This design was run with a modified .lib file in place of the original IHP SG13G2 PDK's. Gate delays, capacitances and power were changed (see the excerpt below), so these are not the results of the original IHP SG13G2. The PDK's .lef, .gds and wire RC files are unchanged.

[src/rtl/store_trace_pkg.sv]
// Shared types and constants for the store trace FIFO.
// The optional end-of-test detector is enabled with STORE_TRACE_MATCH_EN.
package store_trace_pkg;

    typedef struct packed {
        logic [31:0] addr;
        logic [31:0] data;
    } trace_entry_t;

    localparam logic [31:0] MATCH_ADDR_DEF = 32'd84;
    localparam logic [31:0] MATCH_DATA_DEF = 32'd5;
    localparam int          DROP_CNT_W     = 16;

endpackage

[src/rtl/trace_ram.sv]
// Trace entry storage: one synchronous write port, one asynchronous read port.
// Contents are never reset; validity is tracked by the FIFO pointers.
module trace_ram
    import store_trace_pkg::*;
#(
    parameter int DEPTH = 8,
    parameter int AW    = $clog2(DEPTH)
) (
    input  logic         clk,
    input  logic         we,
    input  logic [AW-1:0] waddr,
    input  trace_entry_t wdata,
    input  logic [AW-1:0] raddr,
    output trace_entry_t rdata
);

    trace_entry_t mem [DEPTH];

    always_ff @(posedge clk) begin
        if (we) begin
            mem[waddr] <= wdata;
        end
    end

    assign rdata = mem[raddr];

endmodule

[src/rtl/store_trace_fifo.sv]
// Captures core data-memory stores into a FIFO drained over a valid/ready port.
// Define STORE_TRACE_MATCH_EN to add the sticky end-of-test store detector (match port).
module store_trace_fifo
    import store_trace_pkg::*;
#(
    parameter int          DEPTH      = 8,
    parameter logic [31:0] MATCH_ADDR = MATCH_ADDR_DEF,
    parameter logic [31:0] MATCH_DATA = MATCH_DATA_DEF
) (
    input  logic                      clk,
    input  logic                      reset,
    input  logic                      memwrite,
    input  logic [31:0]               dataadr,
    input  logic [31:0]               writedata,
    output logic                      out_valid,
    input  logic                      out_ready,
    output logic [31:0]               out_addr,
    output logic [31:0]               out_data,
    output logic [$clog2(DEPTH):0]    count,
    output logic                      overflow,
    output logic [DROP_CNT_W-1:0]     drop_cnt
`ifdef STORE_TRACE_MATCH_EN
    ,
    output logic                      match
`endif
);

    localparam int AW = $clog2(DEPTH);
    localparam int CW = AW + 1;

    logic [AW-1:0] wr_ptr;
    logic [AW-1:0] rd_ptr;
    logic          full;
    logic          pop;
    logic          push;
    logic          drop;
    trace_entry_t  wr_entry;
    trace_entry_t  head;

    assign full      = (count == CW'(DEPTH));
    assign out_valid = (count != '0);
    assign pop       = out_valid && out_ready;
    // A pop in the same cycle frees a slot, so a full FIFO still accepts the store.
    assign push      = memwrite && !reset && (!full || pop);
    assign drop      = memwrite && !reset && full && !pop;

    assign wr_entry.addr = dataadr;
    assign wr_entry.data = writedata;

    trace_ram #(
        .DEPTH (DEPTH),
        .AW    (AW)
    ) u_ram (
        .clk   (clk),
        .we    (push),
        .waddr (wr_ptr),
        .wdata (wr_entry),
        .raddr (rd_ptr),
        .rdata (head)
    );

    assign out_addr = out_valid ? head.addr : '0;
    assign out_data = out_valid ? head.data : '0;

    always_ff @(posedge clk) begin
        if (reset) begin
            wr_ptr   <= '0;
            rd_ptr   <= '0;
            count    <= '0;
            overflow <= 1'b0;
            drop_cnt <= '0;
        end else begin
            if (push) begin
                wr_ptr <= wr_ptr + AW'(1);
            end
            if (pop) begin
                rd_ptr <= rd_ptr + AW'(1);
            end
            if (push && !pop) begin
                count <= count + CW'(1);
            end else if (pop && !push) begin
                count <= count - CW'(1);
            end
            if (drop) begin
                overflow <= 1'b1;
                if (drop_cnt != '1) begin
                    drop_cnt <= drop_cnt + DROP_CNT_W'(1);
                end
            end
        end
    end

`ifdef STORE_TRACE_MATCH_EN
    // Checked on every store strobe, including ones dropped for lack of space.
    always_ff @(posedge clk) begin
        if (reset) begin
            match <= 1'b0;
        end else if (memwrite && (dataadr == MATCH_ADDR) && (writedata == MATCH_DATA)) begin
            match <= 1'b1;
        end
    end
`endif

endmodule

[config.mk]
export PLATFORM = ihp-sg13g2
export DESIGN_NAME = store_trace_fifo
export DESIGN_NICKNAME = d
export VERILOG_FILES = /design/src/rtl/store_trace_pkg.sv /design/src/rtl/trace_ram.sv /design/src/rtl/store_trace_fifo.sv
export SDC_FILE = /design/constraint.sdc
export NUM_CORES = 1
export LEC_CHECK = 0
export BUFFER_PORTS_ARGS = -buffer_cell sg13g2_buf_4
export CELL_PAD_IN_SITES_DETAIL_PLACEMENT = 2
export CELL_PAD_IN_SITES_GLOBAL_PLACEMENT = 2
export CORE_AREA = 17 17 325 328
export DETAILED_ROUTE_END_ITERATION = 7
export DIE_AREA = 0 0 342 345
export LIB_FILES = /design/modified/sg13g2_stdcell_typ_1p20V_25C.lib
export PLACE_DENSITY = 0.86
export SYNTH_ARGS = -nofsm -noshare
export SYNTH_HDL_FRONTEND = slang
export SYNTH_SLANG_ARGS = --single-unit
[constraint.sdc]
create_clock -name clk -period 2.79 [get_ports clk]
set_clock_uncertainty 0.15 [all_clocks]
set_input_delay 0.4185 -clock clk [delete_from_list [all_inputs] [get_ports clk]]
set_output_delay 0.4185 -clock clk [all_outputs]
set_load 0.02 [all_outputs]
[ihp-sg13g2_excerpts/config.mk]
# From ihp-sg13g2/config.mk (excerpt)
# A value set with ?= is a default, which the design's own settings replace.
export DONT_USE_CELLS += \
sg13g2_lgcp_1 \
sg13g2_sighold \
sg13g2_slgcp_1 \
sg13g2_dfrbp_2
export IO_PLACER_V ?= Metal2
export IO_PLACER_H ?= Metal3
export MIN_ROUTING_LAYER    ?= Metal2
export MAX_ROUTING_LAYER    ?= Metal5
[ihp-sg13g2_excerpts/tech.lef]
# From ihp-sg13g2/lef/sg13g2_tech.lef (excerpt)
LAYER Metal2
  TYPE ROUTING ;
  DIRECTION VERTICAL ;
  PITCH 0.48 ;
  WIDTH 0.20 ;
END Metal2
LAYER Metal3
  TYPE ROUTING ;
  DIRECTION HORIZONTAL ;
  PITCH 0.42 ;
  WIDTH 0.20 ;
END Metal3
LAYER Metal4
  TYPE ROUTING ;
  DIRECTION VERTICAL ;
  PITCH 0.48 ;
  WIDTH 0.20 ;
END Metal4
LAYER Metal5
  TYPE ROUTING ;
  DIRECTION HORIZONTAL ;
  PITCH 0.42 ;
  WIDTH 0.20 ;
END Metal5
# From ihp-sg13g2/lef/sg13g2_stdcell.lef (excerpt)
SITE CoreSite
  CLASS CORE ;
  SIZE 0.48 BY 3.78 ;
END CoreSite
[ihp-sg13g2_excerpts/setRC.tcl]
# From ihp-sg13g2/setRC.tcl (excerpt)
# Resistance in kohm and capacitance in pF, per um of wire. Final timing uses extracted values instead.
set_layer_rc -layer Metal2 -resistance 2.53519E-03 -capacitance 1.69121E-04
set_layer_rc -layer Metal3 -resistance 1.54329E-03 -capacitance 1.82832E-04
set_layer_rc -layer Metal4 -resistance 6.31424E-04 -capacitance 1.66454E-04
set_layer_rc -layer Metal5 -resistance 6.84051E-04 -capacitance 8.57431E-05
set_wire_rc -signal -resistance 2.07259E-03 -capacitance 1.73072E-04
set_wire_rc -clock -resistance 2.48603E-03 -capacitance 1.44812E-04
[ihp-sg13g2_excerpts/modified/cells.lib]
/* modified .lib: these are not the original PDK's values */
/* Excerpt of the modified library that the flow read. It holds, for a selection of cell families,
   the type with the most instances after synthesis of run 1. Some cells of the worst setup path
   after synthesis of run 1 are included. Delay tables are given for some arcs of that path, cut to
   the rows and columns near its slews and loads. Where several tables fit an arc's edges, the
   slowest sets its delay; tables that set no delay on this path are left out. The other tables are
   samples, cut to their first index points. Other cells, attributes and tables are omitted. */
/* /design/modified/sg13g2_stdcell_typ_1p20V_25C.lib (modified) */
library (sg13g2_stdcell_typ_1p20V_25C) {
  delay_model : table_lookup;
  capacitive_load_unit (1,pf);
  leakage_power_unit : "1pW";
  time_unit : "1ns";
  voltage_unit : "1V";
  nom_voltage : 1.2;
  power_lut_template (POWER_7x7ds1) {
    variable_1 : input_transition_time;
    variable_2 : total_output_net_capacitance;
  }
  lu_table_template (TIMING_DELAY_7x7ds1) {
    variable_1 : input_net_transition;
    variable_2 : total_output_net_capacitance;
  }
  power_lut_template (passive_POWER_7x1ds1) {
    variable_1 : input_transition_time;
  }
  cell (sg13g2_a21oi_1) {
    area : 9.072;
    cell_leakage_power : 75.5548;
    pin (Y) {
      direction : "output";
      function : "!((A1*A2)+B1)";
      timing () {
        related_pin : "A1";
        timing_sense : negative_unate;
        timing_type : combinational;
        cell_fall (TIMING_DELAY_7x7ds1) {
          index_1 ("0.0186, 0.0966");
          index_2 ("0.001, 0.0234, 0.039");
          values ( \
            "0.0477795, 0.162475, 0.239947", \
            "0.0830454, 0.213307, 0.291478" \
          );
        }
      }
    }
    pin (A1) {
      direction : "input";
      capacitance : 0.00310434;
    }
    pin (A2) {
      direction : "input";
      capacitance : 0.00314097;
    }
    pin (B1) {
      direction : "input";
      capacitance : 0.00296464;
    }
  }
  cell (sg13g2_and3_1) {
    area : 12.7008;
    cell_leakage_power : 74.7976;
    pin (X) {
      direction : "output";
      function : "(A*B*C)";
      timing () {
        related_pin : "A";
        timing_sense : positive_unate;
        timing_type : combinational;
        cell_rise (TIMING_DELAY_7x7ds1) {
          index_1 ("0.0186, 0.0966, 0.174");
          index_2 ("0.001, 0.0234");
          values ( \
            "0.121366, 0.223436", \
            "0.164295, 0.267054", \
            "0.195546, 0.300378" \
          );
        }
      }
    }
    pin (A) {
      direction : "input";
      capacitance : 0.00205393;
    }
    pin (B) {
      direction : "input";
      capacitance : 0.00203667;
    }
    pin (C) {
      direction : "input";
      capacitance : 0.00204321;
    }
  }
  cell (sg13g2_buf_1) {
    area : 7.2576;
    cell_leakage_power : 70.6029;
    pin (X) {
      direction : "output";
      function : "A";
      internal_power () {
        related_pin : "A";
        rise_power (POWER_7x7ds1) {
          index_1 ("0.0186, 0.0966");
          index_2 ("0.001, 0.0234, 0.039");
          values ( \
            "0.00680016, 0.00728806, 0.00727553", \
            "0.00647723, 0.00687714, 0.00696853" \
          );
        }
      }
    }
    pin (A) {
      direction : "input";
      capacitance : 0.00158437;
    }
  }
  cell (sg13g2_buf_4) {
    area : 14.5152;
    pin (X) {
      direction : "output";
      function : "A";
      timing () {
        related_pin : "A";
        timing_sense : positive_unate;
        timing_type : combinational;
        cell_rise (TIMING_DELAY_7x7ds1) {
          index_1 ("0.0186, 0.0966");
          index_2 ("0.001, 0.0936, 0.156");
          values ( \
            "0.0878697, 0.181625, 0.236213", \
            "0.139577, 0.234799, 0.289102" \
          );
        }
      }
    }
    pin (A) {
      direction : "input";
      capacitance : 0.00259151;
    }
  }
  cell (sg13g2_dfrbpq_1) {
    area : 48.9888;
    cell_leakage_power : 306.31;
    pin (Q) {
      direction : "output";
      function : "IQ";
      timing () {
        related_pin : "CLK";
        timing_sense : non_unate;
        timing_type : rising_edge;
        cell_rise (TIMING_DELAY_7x7ds1) {
          index_1 ("0.0186, 0.0966");
          index_2 ("0.001, 0.0234");
          values ( \
            "0.181322, 0.257005", \
            "0.224904, 0.301254" \
          );
        }
      }
    }
    pin (CLK) {
      direction : "input";
      capacitance : 0.00193878;
      internal_power () {
        rise_power (passive_POWER_7x1ds1) {
          index_1 ("0.0186, 0.0966");
          values ( \
            "0.0127038, 0.0122596" \
          );
        }
      }
    }
    pin (D) {
      direction : "input";
      capacitance : 0.000993734;
    }
    pin (RESET_B) {
      direction : "input";
      capacitance : 0.00356066;
    }
    ff (IQ,IQN) {
      clear : "RESET_B'";
      clocked_on : "CLK";
      next_state : "D";
    }
  }
  cell (sg13g2_inv_1) {
    area : 5.4432;
    cell_leakage_power : 47.8824;
    pin (Y) {
      direction : "output";
      function : "!(A)";
      timing () {
        related_pin : "A";
        timing_sense : negative_unate;
        timing_type : combinational;
        cell_rise (TIMING_DELAY_7x7ds1) {
          index_1 ("0.0186, 0.0966, 0.174");
          index_2 ("0.001, 0.0234");
          values ( \
            "0.0238551, 0.0984804", \
            "0.0462067, 0.14776", \
            "0.0573728, 0.186795" \
          );
        }
      }
    }
    pin (A) {
      direction : "input";
      capacitance : 0.00200722;
    }
  }
  cell (sg13g2_mux2_1) {
    area : 18.144;
    cell_leakage_power : 88.682;
    pin (X) {
      direction : "output";
      function : "(!S*A0)+(S*A1)";
      internal_power () {
        related_pin : "S";
        rise_power (POWER_7x7ds1) {
          index_1 ("0.0186, 0.0966");
          index_2 ("0.001, 0.0234");
          values ( \
            "0.010166, 0.0105923", \
            "0.0100637, 0.0104683" \
          );
        }
      }
    }
    pin (A0) {
      direction : "input";
      capacitance : 0.00197419;
    }
    pin (A1) {
      direction : "input";
      capacitance : 0.00204807;
    }
    pin (S) {
      direction : "input";
      capacitance : 0.00358572;
    }
  }
  cell (sg13g2_mux4_1) {
    area : 38.1024;
    pin (X) {
      direction : "output";
      function : "(A0*(!S0*!S1))+(A1*(S0*!S1))+(A2*(!S0*S1))+(A3*(S0*S1))";
      timing () {
        related_pin : "S0";
        timing_sense : negative_unate;
        timing_type : combinational;
        when : "(A2 * !A3 * S1)";
        cell_fall (TIMING_DELAY_7x7ds1) {
          index_1 ("0.174, 0.3294");
          index_2 ("0.001, 0.0234");
          values ( \
            "0.368753, 0.483368", \
            "0.421524, 0.535868" \
          );
        }
      }
    }
    pin (A0) {
      direction : "input";
      capacitance : 0.0019755;
    }
    pin (A1) {
      direction : "input";
      capacitance : 0.00195942;
    }
    pin (A2) {
      direction : "input";
      capacitance : 0.00197455;
    }
    pin (A3) {
      direction : "input";
      capacitance : 0.0020184;
    }
    pin (S0) {
      direction : "input";
      capacitance : 0.00585663;
    }
    pin (S1) {
      direction : "input";
      capacitance : 0.00356282;
    }
  }
  cell (sg13g2_nand2_1) {
    area : 7.2576;
    cell_leakage_power : 47.9349;
    pin (Y) {
      direction : "output";
      function : "!(A*B)";
      timing () {
        related_pin : "B";
        timing_sense : negative_unate;
        timing_type : combinational;
        cell_rise (TIMING_DELAY_7x7ds1) {
          index_1 ("0.0186, 0.0966");
          index_2 ("0.001, 0.0234");
          values ( \
            "0.0285974, 0.097456", \
            "0.0564155, 0.144151" \
          );
        }
      }
    }
    pin (A) {
      direction : "input";
      capacitance : 0.00196243;
    }
    pin (B) {
      direction : "input";
      capacitance : 0.00202512;
    }
  }
  cell (sg13g2_nor2_1) {
    area : 7.2576;
    cell_leakage_power : 32.3402;
    pin (Y) {
      direction : "output";
      function : "!(A+B)";
      timing () {
        related_pin : "A";
        timing_sense : negative_unate;
        timing_type : combinational;
        cell_rise (TIMING_DELAY_7x7ds1) {
          index_1 ("0.0186, 0.0966, 0.174");
          index_2 ("0.001, 0.0234, 0.039");
          values ( \
            "0.0553712, 0.22825, 0.346759", \
            "0.086606, 0.269333, 0.38824", \
            "0.103578, 0.305179, 0.425602" \
          );
        }
      }
    }
    pin (A) {
      direction : "input";
      capacitance : 0.0031319;
    }
    pin (B) {
      direction : "input";
      capacitance : 0.00300663;
    }
  }
  cell (sg13g2_o21ai_1) {
    area : 9.072;
    cell_leakage_power : 75.984;
    pin (Y) {
      direction : "output";
      function : "!((A1+A2)*B1)";
      timing () {
        related_pin : "A1";
        timing_sense : negative_unate;
        timing_type : combinational;
        cell_rise (TIMING_DELAY_7x7ds1) {
          index_1 ("0.0186, 0.0966");
          index_2 ("0.001, 0.0234");
          values ( \
            "0.106278, 0.355567", \
            "0.151604, 0.407091" \
          );
        }
      }
    }
    pin (A1) {
      direction : "input";
      capacitance : 0.00300068;
    }
    pin (A2) {
      direction : "input";
      capacitance : 0.00297313;
    }
    pin (B1) {
      direction : "input";
      capacitance : 0.00285657;
    }
  }
  cell (sg13g2_or3_1) {
    area : 12.7008;
    cell_leakage_power : 70.7153;
    pin (X) {
      direction : "output";
      function : "(A+B+C)";
      timing () {
        related_pin : "A";
        timing_sense : positive_unate;
        timing_type : combinational;
        cell_rise (TIMING_DELAY_7x7ds1) {
          index_1 ("0.0186, 0.0966");
          index_2 ("0.001, 0.0234");
          values ( \
            "0.0645564, 0.132197", \
            "0.105442, 0.173477" \
          );
        }
      }
    }
    pin (A) {
      direction : "input";
      capacitance : 0.00223104;
    }
    pin (B) {
      direction : "input";
      capacitance : 0.00217376;
    }
    pin (C) {
      direction : "input";
      capacitance : 0.00206665;
    }
  }
  cell (sg13g2_tiehi) {
    area : 7.2576;
    cell_leakage_power : 23.8071;
    pin (L_HI) {
      direction : "output";
      function : "1";
    }
  }
  cell (sg13g2_xor2_1) {
    area : 14.5152;
    cell_leakage_power : 121.979;
    pin (X) {
      direction : "output";
      function : "(A^B)";
      timing () {
        related_pin : "A";
        timing_sense : non_unate;
        timing_type : combinational;
        cell_rise (TIMING_DELAY_7x7ds1) {
          index_1 ("0.0186, 0.0966, 0.174");
          index_2 ("0.001, 0.0234, 0.039");
          values ( \
            "0.0751695, 0.244054, 0.359722", \
            "0.111795, 0.286422, 0.402467", \
            "0.134208, 0.322086, 0.439103" \
          );
        }
      }
    }
    pin (A) {
      direction : "input";
      capacitance : 0.00580272;
    }
    pin (B) {
      direction : "input";
      capacitance : 0.00518697;
    }
  }
}
# results with the modified .lib
* Use of the excerpt's cells after synthesis of run 1
** Cells by type
- dfrbpq_1 :: number 542, area 26551.9 µm²
- mux2_1 :: number 522, area 9471.2 µm²
- mux4_1 :: number 128, area 4877.1 µm²
- buf_1 :: number 109, area 791.1 µm²
- nand2_1 :: number 78, area 566.1 µm²
- a21oi_1 :: number 71, area 644.1 µm²
- nor2_1 :: number 21, area 152.4 µm²
- buf_4 :: number 12, area 174.2 µm²
- o21ai_1 :: number 10, area 90.7 µm²
- inv_1 :: number 10, area 54.4 µm²
- xor2_1 :: number 4, area 58.1 µm²
- or3_1 :: number 4, area 50.8 µm²
- and3_1 :: number 1, area 12.7 µm²
- tiehi :: number 1, area 7.3 µm²
- other types (20) :: number 234, area 3440.1 µm²
- total :: number 1747, area 46942.1 µm²

* Cell delays on the worst setup path before layout of run 1
OpenSTA, ideal clock, no wires.
** Launch
- Path kind :: register -> output
- Clock arrival at the launching flip-flop :: 0.0000 ns
** Arcs
- dfrbpq_1 :: arc CLK -> Q, edges rise -> rise, input slew 0.0000 ns, fanout 1, output load 0.0019 pF, arc delay 0.1738 ns, output arrival 0.1738 ns
- buf_2 :: arc A -> X, edges rise -> rise, input slew 0.0238 ns, fanout 5, output load 0.0102 pF, arc delay 0.0900 ns, output arrival 0.2638 ns
- buf_4 :: arc A -> X, edges rise -> rise, input slew 0.0408 ns, fanout 10, output load 0.0596 pF, arc delay 0.1622 ns, output arrival 0.4260 ns
- buf_2 :: arc A -> X, edges rise -> rise, input slew 0.0932 ns, fanout 10, output load 0.0698 pF, arc delay 0.2421 ns, output arrival 0.6681 ns
- mux4_1 :: arc S0 -> X, edges rise -> fall, input slew 0.1869 ns, fanout 1, output load 0.0019 pF, arc delay 0.3780 ns, output arrival 1.0461 ns
- nand2_1 :: arc B -> Y, edges fall -> rise, input slew 0.0532 ns, fanout 1, output load 0.0031 pF, arc delay 0.0481 ns, output arrival 1.0942 ns
- a21oi_1 :: arc A1 -> Y, edges rise -> fall, input slew 0.0396 ns, fanout 1, output load 0.0200 pF, arc delay 0.1581 ns, output arrival 1.2523 ns
** At the end point
- Arrival time :: 1.2523 ns
- Required time :: 2.2215 ns
- Path slack :: 0.9692 ns

# results with the modified .lib
==> reports/qor.txt, run 1 <==
Result of the run = finished with violations
Failing checks = fanout limit
ANT cells = 0
Finish-stage setup viols = 0
DP Wirelength = 66400 um
Delay-heaviest family, CP = buffers and inverters
Syn. warnings = 1
DRT iter0 DRCs = 705
CP Launch Type = flop
Worst VDD drop = 0.00545 V
Maximum clock rate = 382 MHz
Port bufs = 153
Area Growth Syn to Fin = 19.6%
Layout cell share with drive strength beyond 1 = 12.4%
# nets final = 2584
Crit-path slowest cell = dfrbpq_1
Post-Syn Area = 46900 um^2
Yosys top cell area share = 56.6%
Post-DRT Antenna Nets = 0
Max Transition Viols Final = 0
Clk Latency, worst-skew pair = 0.39 ns
Reg2Reg Setup Slack = 0.27 ns
Final WL = 92800 um
Min cycle time layout = 2.62 ns
# IOs = 154
Max cap viols = 0
Tap Count = 0
Max-fanout violation count = 1
Core ar. = 94200 um^2
Die Span Y = 345 um
Root buf cell = buf_16
Seq/Total Area, Yosys = 56.6%
Leakage = 1230 nW
Slew @ Worst Pin = 0.683 ns
Placed Cells incl. Taps = 2427
Total CTS buffers = 85
Multi-input gate area = 17400 um^2
Global Route Usage Sum = 10.3%
Synth area leaders = dfrbpq_1 57%, mux2_1 20%, mux4_1 10%, buf_8 2.4%, buf_1 1.7%
Initial antenna violation count = 0
Remaining Overflow, GRT = 0
Starting Density = 49.8%
Fill cells = 4851
FP Rows = 81
WP buf/inv = 3
Die area = 118000 um^2
Final Wtd Congestion = 0.479
Pre-Repair DR Iteration Count = 4
Vias per cell = 6.09
Vias in the first global route = 17800
DR vias = 15400
Worst Setup End Kind = primary output
First-pass GRT wire length = 141000 um
Non-Filler Instances = 2527
Total power = 24.6 mW
Min-Delay Path Class = in2reg
Required @ worst endpoint = 2.22 ns
Fin Hold WS = 0.0752 ns
Slew headroom = 72.8%
Critical path arrival = 2.05 ns
Cts hold-fix bufs = 0
Yosys top cell by area = dfrbpq_1
Largest net degree at the start of global routing = 17
Worst-path maximum fanout = 8
Critical path, cell by cell = buf_2, buf_1, mux4_1, nand2_1, a21oi_1, buf_4
Final worst-path cycle share = 93.8%
Drt drc = 0
Clk slew on worst S/H paths = 0.03 ns
Avg WL per Cell = 36.7 um
Synth Register Bits = 542
Synth Area per Inst = 26.9 um^2
Number of library cell types mapped by synthesis = 34
Post-Synthesis Cells = 1747
Clock Sinks = 542
CTS H-tree lvls = 4
Cell Pwr Density = 438 nW/um^2
Final Hold Viols = 0
Slowest stage delay, CP = 0.34 ns
CTS tree = built
Die X = 342 um
Clock buffer depth = 3
Critical path class = reg2out
Area occupied by registers = 26600 um^2
-- synth_stat cells, drive strengths merged --
cell and count:
nor2b 13, or3 4, xnor2 1, xor2 4, nand4 13, o21ai 10
dfrbpq 542, buf 215, nand2 78, nand2b 68, a22oi 1, a221oi 3
inv 10, nor4 9, mux2 522, nor2 22, or2 4, mux4 128
a21oi 72, or4 1, a21o 3, nand3 9, tiehi 1, nor3 13
and3 1
-- path summary, 6_finish.rpt --
path,from,to,cells after the start
setup / recovery,flop,out_addr[2],6
hold / removal,reset,count[2],2
setup reg to reg,count[0],u_ram.mem[2][29],7
hold reg to reg,overflow,overflow,1
-- worst register-to-register path: stages, from the launching register on --
cell and delay (ns):
dfrbpq_1 0.21, buf_1 0.23, nor3_2 0.18, a21oi_2 0.15, nand4_1 0.58, buf_2 0.35, buf_1 0.26, mux2_1 0.27
-- through the flow --
stage,area (um^2),util (%),worst slack (ns),setup TNS [ns]
floorplan,50900,-,0.969,0
global placement,51600,54.8,0.130,0
detailed placement,51600,54.8,0.0831,0
CTS,56100,59.5,0.00267,0
global route,56100,59.6,-0.0239,-0.0239
finish,56100,59.6,0.173,0
-- layout make-up --
| type | count | area share, % |
|---|---|---|
| clock buffers | 97 | 7.84 |
| clock inverters | 1 | 0.0129 |
| inverters | 10 | 0.0970 |
| multi-input cells | 979 | 30.9 |
| flip-flops and latches | 542 | 47.3 |
| tie cells | 542 | 7.01 |
| repair buffers | 356 | 6.82 |
-- metal layers --
metal	global-route usage (%)	wire (um)
Metal3	15.5	38200
Metal2	27.0	53600
Metal5	0	0
Metal4	0.0108	994
-- layout by cell type (no fill, tap or decap), types with 2 or more instances in the layout --
cell,instances
tiehi,542
dfrbpq_1,541
mux2_1,522
buf_4,161
buf_1,153
mux4_1,128
buf_16,97
nand2_1,78
a21oi_1,71
nand2b_1,68
buf_2,42
nor2_1,21
nand4_1,13
nor2b_1,12
inv_1,10
o21ai_1,10
nand3_1,9
nor3_2,7
nor4_1,7
nor3_1,6
or3_1,4
or2_1,4
xor2_1,4
a21o_1,3
a221oi_1,3
nor4_2,2
-- flip-flops by register name, indices dropped and copies added, names as in the netlist, named ones only --
name       cells
overflow       1
wr_ptr         3
count          4
u_ram.mem    512
drop_cnt      16
rd_ptr         3
-- power breakdown --
part	internal (mW)	switching (mW)	total [mW]
logic	1.51	0.952	2.46
registers	13.8	0.357	14.2
clock network	5.98	1.96	7.94
total	21.3	3.27	24.6
-- repair_timing --
| action | CTS | global route |
|---|---|---|
| setup endpoints to repair | 8 | 39 |
| gates resized for setup | 5 | 14 |
| pin swaps | 0 | 1 |
| hold endpoints to repair | 0 | 0 |
| setup buffers | 0 | 2 |
-- kinds of logic after synthesis --
family,Yosys count,share of synthesized area [%]
AO/OA/AOI/OAI,89,1.79
XOR/XNOR,5,0.155
buffers and inverters,225,6.45
flip-flops,542,56.6
multiplexers,650,30.6
other,1,0.0155
AND/OR/NAND/NOR,235,4.46
Power figures use the tool's default switching activity.
==> inputs of run 2 (changes only) <==
- CORE_AREA: 17 17 325 328 -> 17 17 322 325
- DIE_AREA: 0 0 342 345 -> 0 0 339 342
- SYNTH_HIERARCHICAL: not set -> 1
# results with the modified .lib
==> run 2 against run 1 <==
The flow still finishes with violations (fanout limit). Via count fell by 2.9%. Sequential cell count fell by 3. Clock power rose by 0.6%. Global-route usage rose by 0.051 points. Hold slack improved by 0.025 ns. Register-to-register slack improved by 0.04 ns. Die area fell by 1.7%. Sequential power fell by 4%. Combinational power fell by 10%. Critical path depth did not move. Critical endpoint is now out_addr[12]. Highest routed layer is now Metal5.
==> reports/qor.txt, run 2 <==
Result of the run = finished with violations
Failing checks = fanout limit
Leakage = 1180 nW (-4.3%)
Biggest register = u_ram/mem
Die X = 339 um (-0.88%)
Reg2Reg Launch Point = count[1]
Avg WL per Cell = 37.8 um (+3.1%)
Switching share of power = 12.7% (-0.59 points)
Fill cells = 4625 (-4.7%)
Slew @ Worst Pin = 0.503 ns (-0.180 ns)
Number of library cell types mapped by synthesis = 35 (+2.9%)
Post-DRT Antenna Nets = 0 (unchanged)
Layout cell share with drive strength beyond 1 = 14.2% (+1.8 points)
Vias in the first global route = 17300 (-3.1%)
ANT cells = 0 (unchanged)
Yosys top cell by area = dfrbpq_1
Synth Register Bits = 539 (-0.55%)
Commonest non-fill, non-tap cell in the layout = mux2_1
Clk Latency, worst-skew pair = 0.37 ns (-0.02 ns)
Yosys top cell area share = 56.4% (-0.19 points)
Critical R2R Capture = u_ram/mem[0][14]
Most frequent cells in the layout = 584 x mux2_1, 539 x tiehi, 538 x dfrbpq_1
Final instance area = 56200 um^2 (about the same)
Min-Delay Path Class = in2reg
# IOs = 154 (unchanged)
CTS H-tree lvls = 4 (unchanged)
Remaining Overflow, GRT = 0 (unchanged)
Synth area leaders = dfrbpq_1 56%, mux2_1 23%, mux4_1 10%, buf_8 2.8%, and2_1 1.4%
Critical path class = reg2out
Cell Pwr Density = 426 nW/um^2 (-2.6%)
Worst Setup End Kind = primary output
First-pass GRT wire length = 140000 um (-0.59%)
Worst setup path start = rd_ptr[2]
WP buf/inv = 3 (unchanged)
Post-Syn Area = 46800 um^2 (-0.22%)
Maximum clock rate = 381 MHz (-0.33%)
DR vias = 14900 (-2.9%)
Port bufs = 153 (unchanged)
WHS Endpoint = overflow
Int Pwr = 20.9 mW (-1.9%)
Max Transition Viols Final = 0 (unchanged)
TNS Setup = 0 ns (unchanged)
Sw power = 3.04 mW (-6.9%)
Setup ws final = 0.164 ns (-0.00873 ns)
Clock Sinks = 539 (-0.55%)
Logic pwr share = 9.2% (-0.8 points)
Die area = 116000 um^2 (-1.7%)
Path depth of the worst reg2reg path = 8 (+1)
Cts hold-fix bufs = 0 (unchanged)
Worst-path maximum fanout = 7 (-1)
WHS Path Cells = 2 (unchanged)
Area occupied by registers = 26400 um^2 (-0.55%)
Crit-path slowest cell = mux4_1
CTS tree = built
Tap Count = 0 (unchanged)
DP Area = 51600 um^2 (-0.15%)
Placed Cells incl. Taps = 2350 (-3.2%)
# nets final = 2508 (-2.9%)
Max-fanout violation count = 1 (unchanged)
Starting Density = 50.9% (+1.1 points)
Multi-input gate area = 17500 um^2 (+0.56%)
Clk network pwr share = 33.4% (+1.1 points)
Critical path, cell by cell = buf_2, buf_1, mux4_1, mux2_1, and2_1, buf_4
Slowest stage delay, CP = 0.42 ns (+0.08 ns)
Sequential share of power = 57.4% (-0.2 points)
Syn. warnings = 4 (+3)
Initial antenna violation count = 0 (unchanged)
Post-Synthesis Cells = 1658 (-5.1%)
Fin Hold WS = 0.100 ns (+0.0248 ns)
Final Wtd Congestion = 0.488 (+1.7%)
Slew headroom = 79.9% (+7.2 points)
DRT iter0 DRCs = 719 (+2.0%)
Worst VDD drop = 0.0140 V (+160%)
Dpl ws = 0.113 ns (+0.0298 ns)
Final Hold Viols = 0 (unchanged)
Vias per cell = 6.10 (+0.13%)
Global Route Usage Sum = 10.4% (+0.051 points)
Finish-stage setup viols = 0 (unchanged)
Synth Area per Inst = 28.3 um^2 (+5.1%)
Total CTS buffers = 85 (unchanged)
Final WL = 92700 um (about the same)
Root buf cell = buf_16
Critical path arrival = 2.06 ns (about the same)
Largest register FFs = 512 (unchanged)
Commonest cells in the netlist = 584 x mux2_1, 539 x dfrbpq_1, 128 x mux4_1
Required @ worst endpoint = 2.22 ns (about the same)
Reg2Reg Setup Slack = 0.31 ns (+0.04 ns)
Biggest regs = u_ram/mem (512), drop_cnt (16), count (4)
Max cap viols = 0 (unchanged)
Final worst-path cycle share = 94.1% (+0.31 points)
Drt drc = 0 (unchanged)
Clk slew on worst S/H paths = 0.03 ns (about the same)
Min cycle time layout = 2.63 ns (+0.00873 ns)
DP Wirelength = 66800 um (+0.59%)
Core ar. = 92000 um^2 (-2.3%)
Clock buffer depth = 3 (unchanged)
FP Rows = 80 (-1.2%)
Post-synth top flop = dfrbpq_1
Non-Filler Instances = 2451 (-3.0%)
CP Launch Type = flop
Die Span Y = 342 um (-0.87%)
Area Growth Syn to Fin = 19.9%
Delay-heaviest family, CP = buffers and inverters
Largest net degree at the start of global routing = 17 (unchanged)
HP Start = reset
Pre-Repair DR Iteration Count = 4 (unchanged)
Count leader, synth = mux2_1
Seq/Total Area, Yosys = 56.4% (-0.19 points)
==> run 2: changes by cell type in the layout (fill, tap and decap cells not counted), moves of 6 or more <==
cell | previous run | this run
and2_1 | 0 | 71
nand2_1 | 78 | 7
nand2b_1 | 68 | 5
mux2_1 | 522 | 584
a21oi_1 | 71 | 10
buf_1 | 153 | 106
buf_2 | 42 | 72
inv_1 | 10 | 17
nor3_2 | 7 | 0
and4_1 | 0 | 6
nand4_1 | 13 | 7
==> run 2: logic make-up (layout without fill, tap and decap cells) <==
family,after synthesis,after routing,synth area share (%)
flip-flops,539,539,56.4
AO/OA/AOI/OAI,28,28,0.639
buffers and inverters,203,459,6.33
other,2,539,0.0310
AND/OR/NAND/NOR,171,171,3.50
XOR/XNOR,3,3,0.0930
multiplexers,712,712,33.0
==> run 2: final cells by class <==
class / count / share of cell area, %
Tie cell: 539 / 6.97
Multi-Input combinational cell: 914 / 31.1
Timing Repair Buffer: 344 / 6.86
Sequential cell: 539 / 47.0
Inverter: 17 / 0.165
Clock buffer: 98 / 7.92
==> run 2: power groups by stage <==
stage                     clock, mW  combinational, mW  sequential (mW)
final                          7.99               2.21             13.7
after global routing           8.33               2.39             13.8
after CTS                      8.04               2.22             13.7
after detailed placement          0               2.17             13.8
after global placement            0               2.11             13.8
after floorplan                   0               1.60             13.7
==> run 2: worst register-to-register path, stage by stage, from the launching register on <==
cell and delay [ns]:
dfrbpq_1 0.30, or2_1 0.20, nor3_1 0.11, nor2_1 0.21, nand2b_1 0.25, nand2b_1 0.38
buf_2 0.31, buf_2 0.20, mux2_1 0.23
==> run 2: worst max path at each step <==
| stage | to | slack [ns] | depth (start not counted) |
|---|---|---|---|
| 2_1_floorplan | u_ram/mem[0][0] | 0.80 | 12 |
| 3_3_place_gp | u_ram/mem[1][21] | 0.16 | 7 |
| 3_5_place_dp | u_ram/mem[1][10] | 0.11 | 7 |
| 4_1_cts | out_data[9] | 0.007 | 7 |
| 5_1_grt | out_data[17] | -0.003 | 7 |
| 6_report | out_addr[12] | 0.16 | 6 |
==> run 2: routing by layer <==
| metal | GRT usage (%) | up-vias | wire length (um) |
|---|---|---|---|
| Metal3 | 15.2 | 119 | 37600 |
| Metal5 | 0 | - | 3 |
| Metal2 | 27.4 | 7159 | 54300 |
| Metal4 | 0.150 | 2 | 932 |
| Metal1 | - | 7659 | - |
==> run 2: through the flow <==
step	utilization (%)	total power, mW
after CTS	60.9	24.0
final	61.0	23.9
after global routing	61.0	24.5
after detailed placement	56.0	16.0
after global placement	56.0	15.9
after floorplan	-	15.3
==> run 2: repair_timing <==
| item | 4_1_cts | 5_1_grt |
|---|---|---|
| resized for setup | 13 | 19 |
| hold endpoints to repair | 0 | 0 |
| setup buffers | 0 | 3 |
| endpoints found under the setup margin | 39 | 55 |
| pin swaps | 0 | 1 |
==> inputs of run 3 (changes only) <==
--- a/config.mk
+++ b/config.mk
@@ -7,9 +7,9 @@
 export LEC_CHECK = 0
 export BUFFER_PORTS_ARGS = -buffer_cell sg13g2_buf_4
-export CELL_PAD_IN_SITES_DETAIL_PLACEMENT = 2
-export CELL_PAD_IN_SITES_GLOBAL_PLACEMENT = 2
-export CORE_AREA = 17 17 322 325
+export CELL_PAD_IN_SITES_DETAIL_PLACEMENT = 1
+export CELL_PAD_IN_SITES_GLOBAL_PLACEMENT = 1
+export CORE_AREA = 17 17 305 308
 export DETAILED_ROUTE_END_ITERATION = 7
-export DIE_AREA = 0 0 339 342
+export DIE_AREA = 0 0 322 325
 export LIB_FILES = /design/modified/sg13g2_stdcell_typ_1p20V_25C.lib
 export PLACE_DENSITY = 0.86
==> constraint.sdc (replaced) <==
create_clock -name clk -period 2.79 [get_ports clk]
set_clock_uncertainty 0.15 [all_clocks]
set_input_delay 0.279 -clock clk [delete_from_list [all_inputs] [get_ports clk]]
set_output_delay 0.279 -clock clk [all_outputs]
set_load 0.02 [all_outputs]
# results with the modified .lib
==> run 3 against run 2 <==
The flow still finishes with violations (fanout limit). Cell count fell by 0.24%. Sequential power barely moved. Core utilization grew 6.8 points. Cell area shrank 0.19%. Clock power fell by 0.5%. First-iteration DRC count shrank 19%. Clock-buffer cell count is the same. Critical path type unchanged. Largest cell class unchanged. Largest power group unchanged. Highest routed layer unchanged.
==> reports/qor.txt, run 3 (synthesis results as in run 2) <==
Largest register FFs = 512 (unchanged)
Min cycle time layout = 2.61 ns (-0.0173 ns)
Avg WL per Cell = 36.2 um (-4.3%)
DRT iter0 DRCs = 580 (-19%)
Clock Sinks = 539 (unchanged)
Worst-path maximum fanout = 8 (+1)
Max Transition Viols Final = 0 (unchanged)
DR vias = 15000 (+0.52%)
Reg2Reg Launch Point = count[1]
Core ar. = 82600 um^2 (-10%)
Dpl ws = 0.152 ns (+0.0391 ns)
Fill cells = 4258 (-7.9%)
Slew headroom = 77.6% (-2.3 points)
Reg2Reg Setup Slack = 0.24 ns (-0.07 ns)
Path depth of the worst reg2reg path = 8 (unchanged)
Failing checks = fanout limit
Vias per cell = 6.14 (+0.76%)
RSZ-0062 raised after global routing = no
Remaining Overflow, GRT = 0 (unchanged)
Tap Count = 0 (unchanged)
Biggest regs = u_ram/mem (512), drop_cnt (16), count (4)
Vias in the first global route = 17000 (-1.7%)
Cell Pwr Density = 426 nW/um^2 (about the same)
Root buf cell = buf_16
Maximum clock rate = 383 MHz (+0.66%)
ANT cells = 0 (unchanged)
CTS tree = built
Critical R2R Capture = u_ram/mem[4][3]
Finish-stage setup viols = 0 (unchanged)
Final Hold Viols = 0 (unchanged)
Most frequent cells in the layout = 584 x mux2_1, 539 x tiehi, 538 x dfrbpq_1
Drt drc = 0 (unchanged)
Largest net degree at the start of global routing = 17 (unchanged)
CP Launch Type = flop
Required @ worst endpoint = 2.36 ns (+0.14 ns)
Max-fanout violation count = 1 (unchanged)
WHS Endpoint = u_ram/mem[1][50]
Starting Density = 56.7% (+5.8 points)
Pre-Repair DR Iteration Count = 4 (unchanged)
Area Growth Syn to Fin = 19.7%
Post-DRT Antenna Nets = 0 (unchanged)
HP Start = dataadr[18]
Biggest register = u_ram/mem
Die Span Y = 325 um (-5.0%)
Critical path class = reg2out
First-pass GRT wire length = 135000 um (-3.7%)
Clock buffer depth = 3 (unchanged)
Final worst-path cycle share = 93.5% (-0.62 points)
Global Route Usage Sum = 11.0% (+0.63 points)
Critical path arrival = 2.18 ns (+0.12 ns)
Leakage = 857 nW (-27%)
Layout cell share with drive strength beyond 1 = 12.8% (-1.4 points)
Slew @ Worst Pin = 0.561 ns (+0.0585 ns)
Clk Latency, worst-skew pair = 0.37 ns (about the same)
Die area = 105000 um^2 (-9.7%)
Commonest non-fill, non-tap cell in the layout = mux2_1
Util after Layout = 67.9% (+6.8 points)
Fin Hold WS = 0.0504 ns (-0.0495 ns)
Clk slew on worst S/H paths = 0.03 ns (about the same)
Initial antenna violation count = 0 (unchanged)
Port bufs = 153 (unchanged)
# IOs = 154 (unchanged)
Setup ws final = 0.181 ns (+0.0173 ns)
Max cap viols = 0 (unchanged)
DP Wirelength = 61200 um (-8.5%)
Worst Setup End Kind = primary output
Die X = 322 um (-5.0%)
# nets final = 2502 (-0.24%)
Result of the run = finished with violations
CTS H-tree lvls = 4 (unchanged)
Worst VDD drop = 0.00753 V (-46%)
Final WL = 88600 um (-4.5%)
WHS Path Cells = 2 (unchanged)
FP Rows = 76 (-5.0%)
Final Wtd Congestion = 0.481 (-1.3%)
TNS Setup = 0 ns (unchanged)
Total CTS buffers = 85 (unchanged)
Min-Delay Path Class = in2reg
## run 3: how the worst max path moves through the flow
stage	from	endpoint	slack (ns)	cells after the start
2_1_floorplan	count[1]	u_ram/mem[0][0]	0.80	12
3_3_place_gp	rd_ptr[2]	out_data[2]	0.31	6
3_5_place_dp	count[3]	u_ram/mem[0][10]	0.15	8
4_1_cts	rd_ptr[2]	out_addr[0]	0.02	6
5_1_grt	rd_ptr[1]	out_data[3]	0.02	6
6_report	rd_ptr[1]	out_data[3]	0.18	6
## run 3: report_power, final
| part | internal [mW] | switching [mW] |
|---|---|---|
| logic | 1.42 | 0.762 |
| registers | 13.4 | 0.316 |
| clock network | 6.04 | 1.91 |
## run 3: repair_timing
action	CTS	global route
resized for setup	5	4
pin swaps	0	0
endpoints found under the hold margin	7	5
hold buffers	5	3
setup buffers	0	0
setup endpoints to repair	13	49
## run 3: metrics by stage
stage / std cells / instance area (um^2) / power, mW
after floorplan: 2195 / 50700 / 15.3
after global placement: 2339 / 51400 / 15.9
after detailed placement: 2339 / 51400 / 16.0
after CTS: 2442 / 56000 / 23.9
after global routing: 2445 / 56100 / 24.4
final: 2445 / 56100 / 23.9
## run 3: layout make-up
| type | instances | area (um^2) | area share (%) |
|---|---|---|---|
| sequential | 539 | 26400 | 47.1 |
| multi-input combinational | 914 | 17500 | 31.2 |
| inverter | 17 | 92.5 | 0.165 |
| clock buffer | 98 | 4450 | 7.93 |
| tie | 539 | 3910 | 6.98 |
| timing repair buffer | 338 | 3730 | 6.65 |
## run 3: per-layer routing
layer | wire [um] | track usage [%] | share of wire [%]
Metal2 | 51900 | 29.0 | 59
Metal3 | 35700 | 16.2 | 40
Metal4 | 990 | 0 | 1.1
Metal5 | 2 | 0 | 0.0023
## run 3: worst max-delay path, cell delays in order (launching register included)
cell and delay (ns):
dfrbpq_1 0.35, buf_1 0.36, buf_1 0.36, mux4_1 0.30, mux2_1 0.18, and2_1 0.13, buf_4 0.13
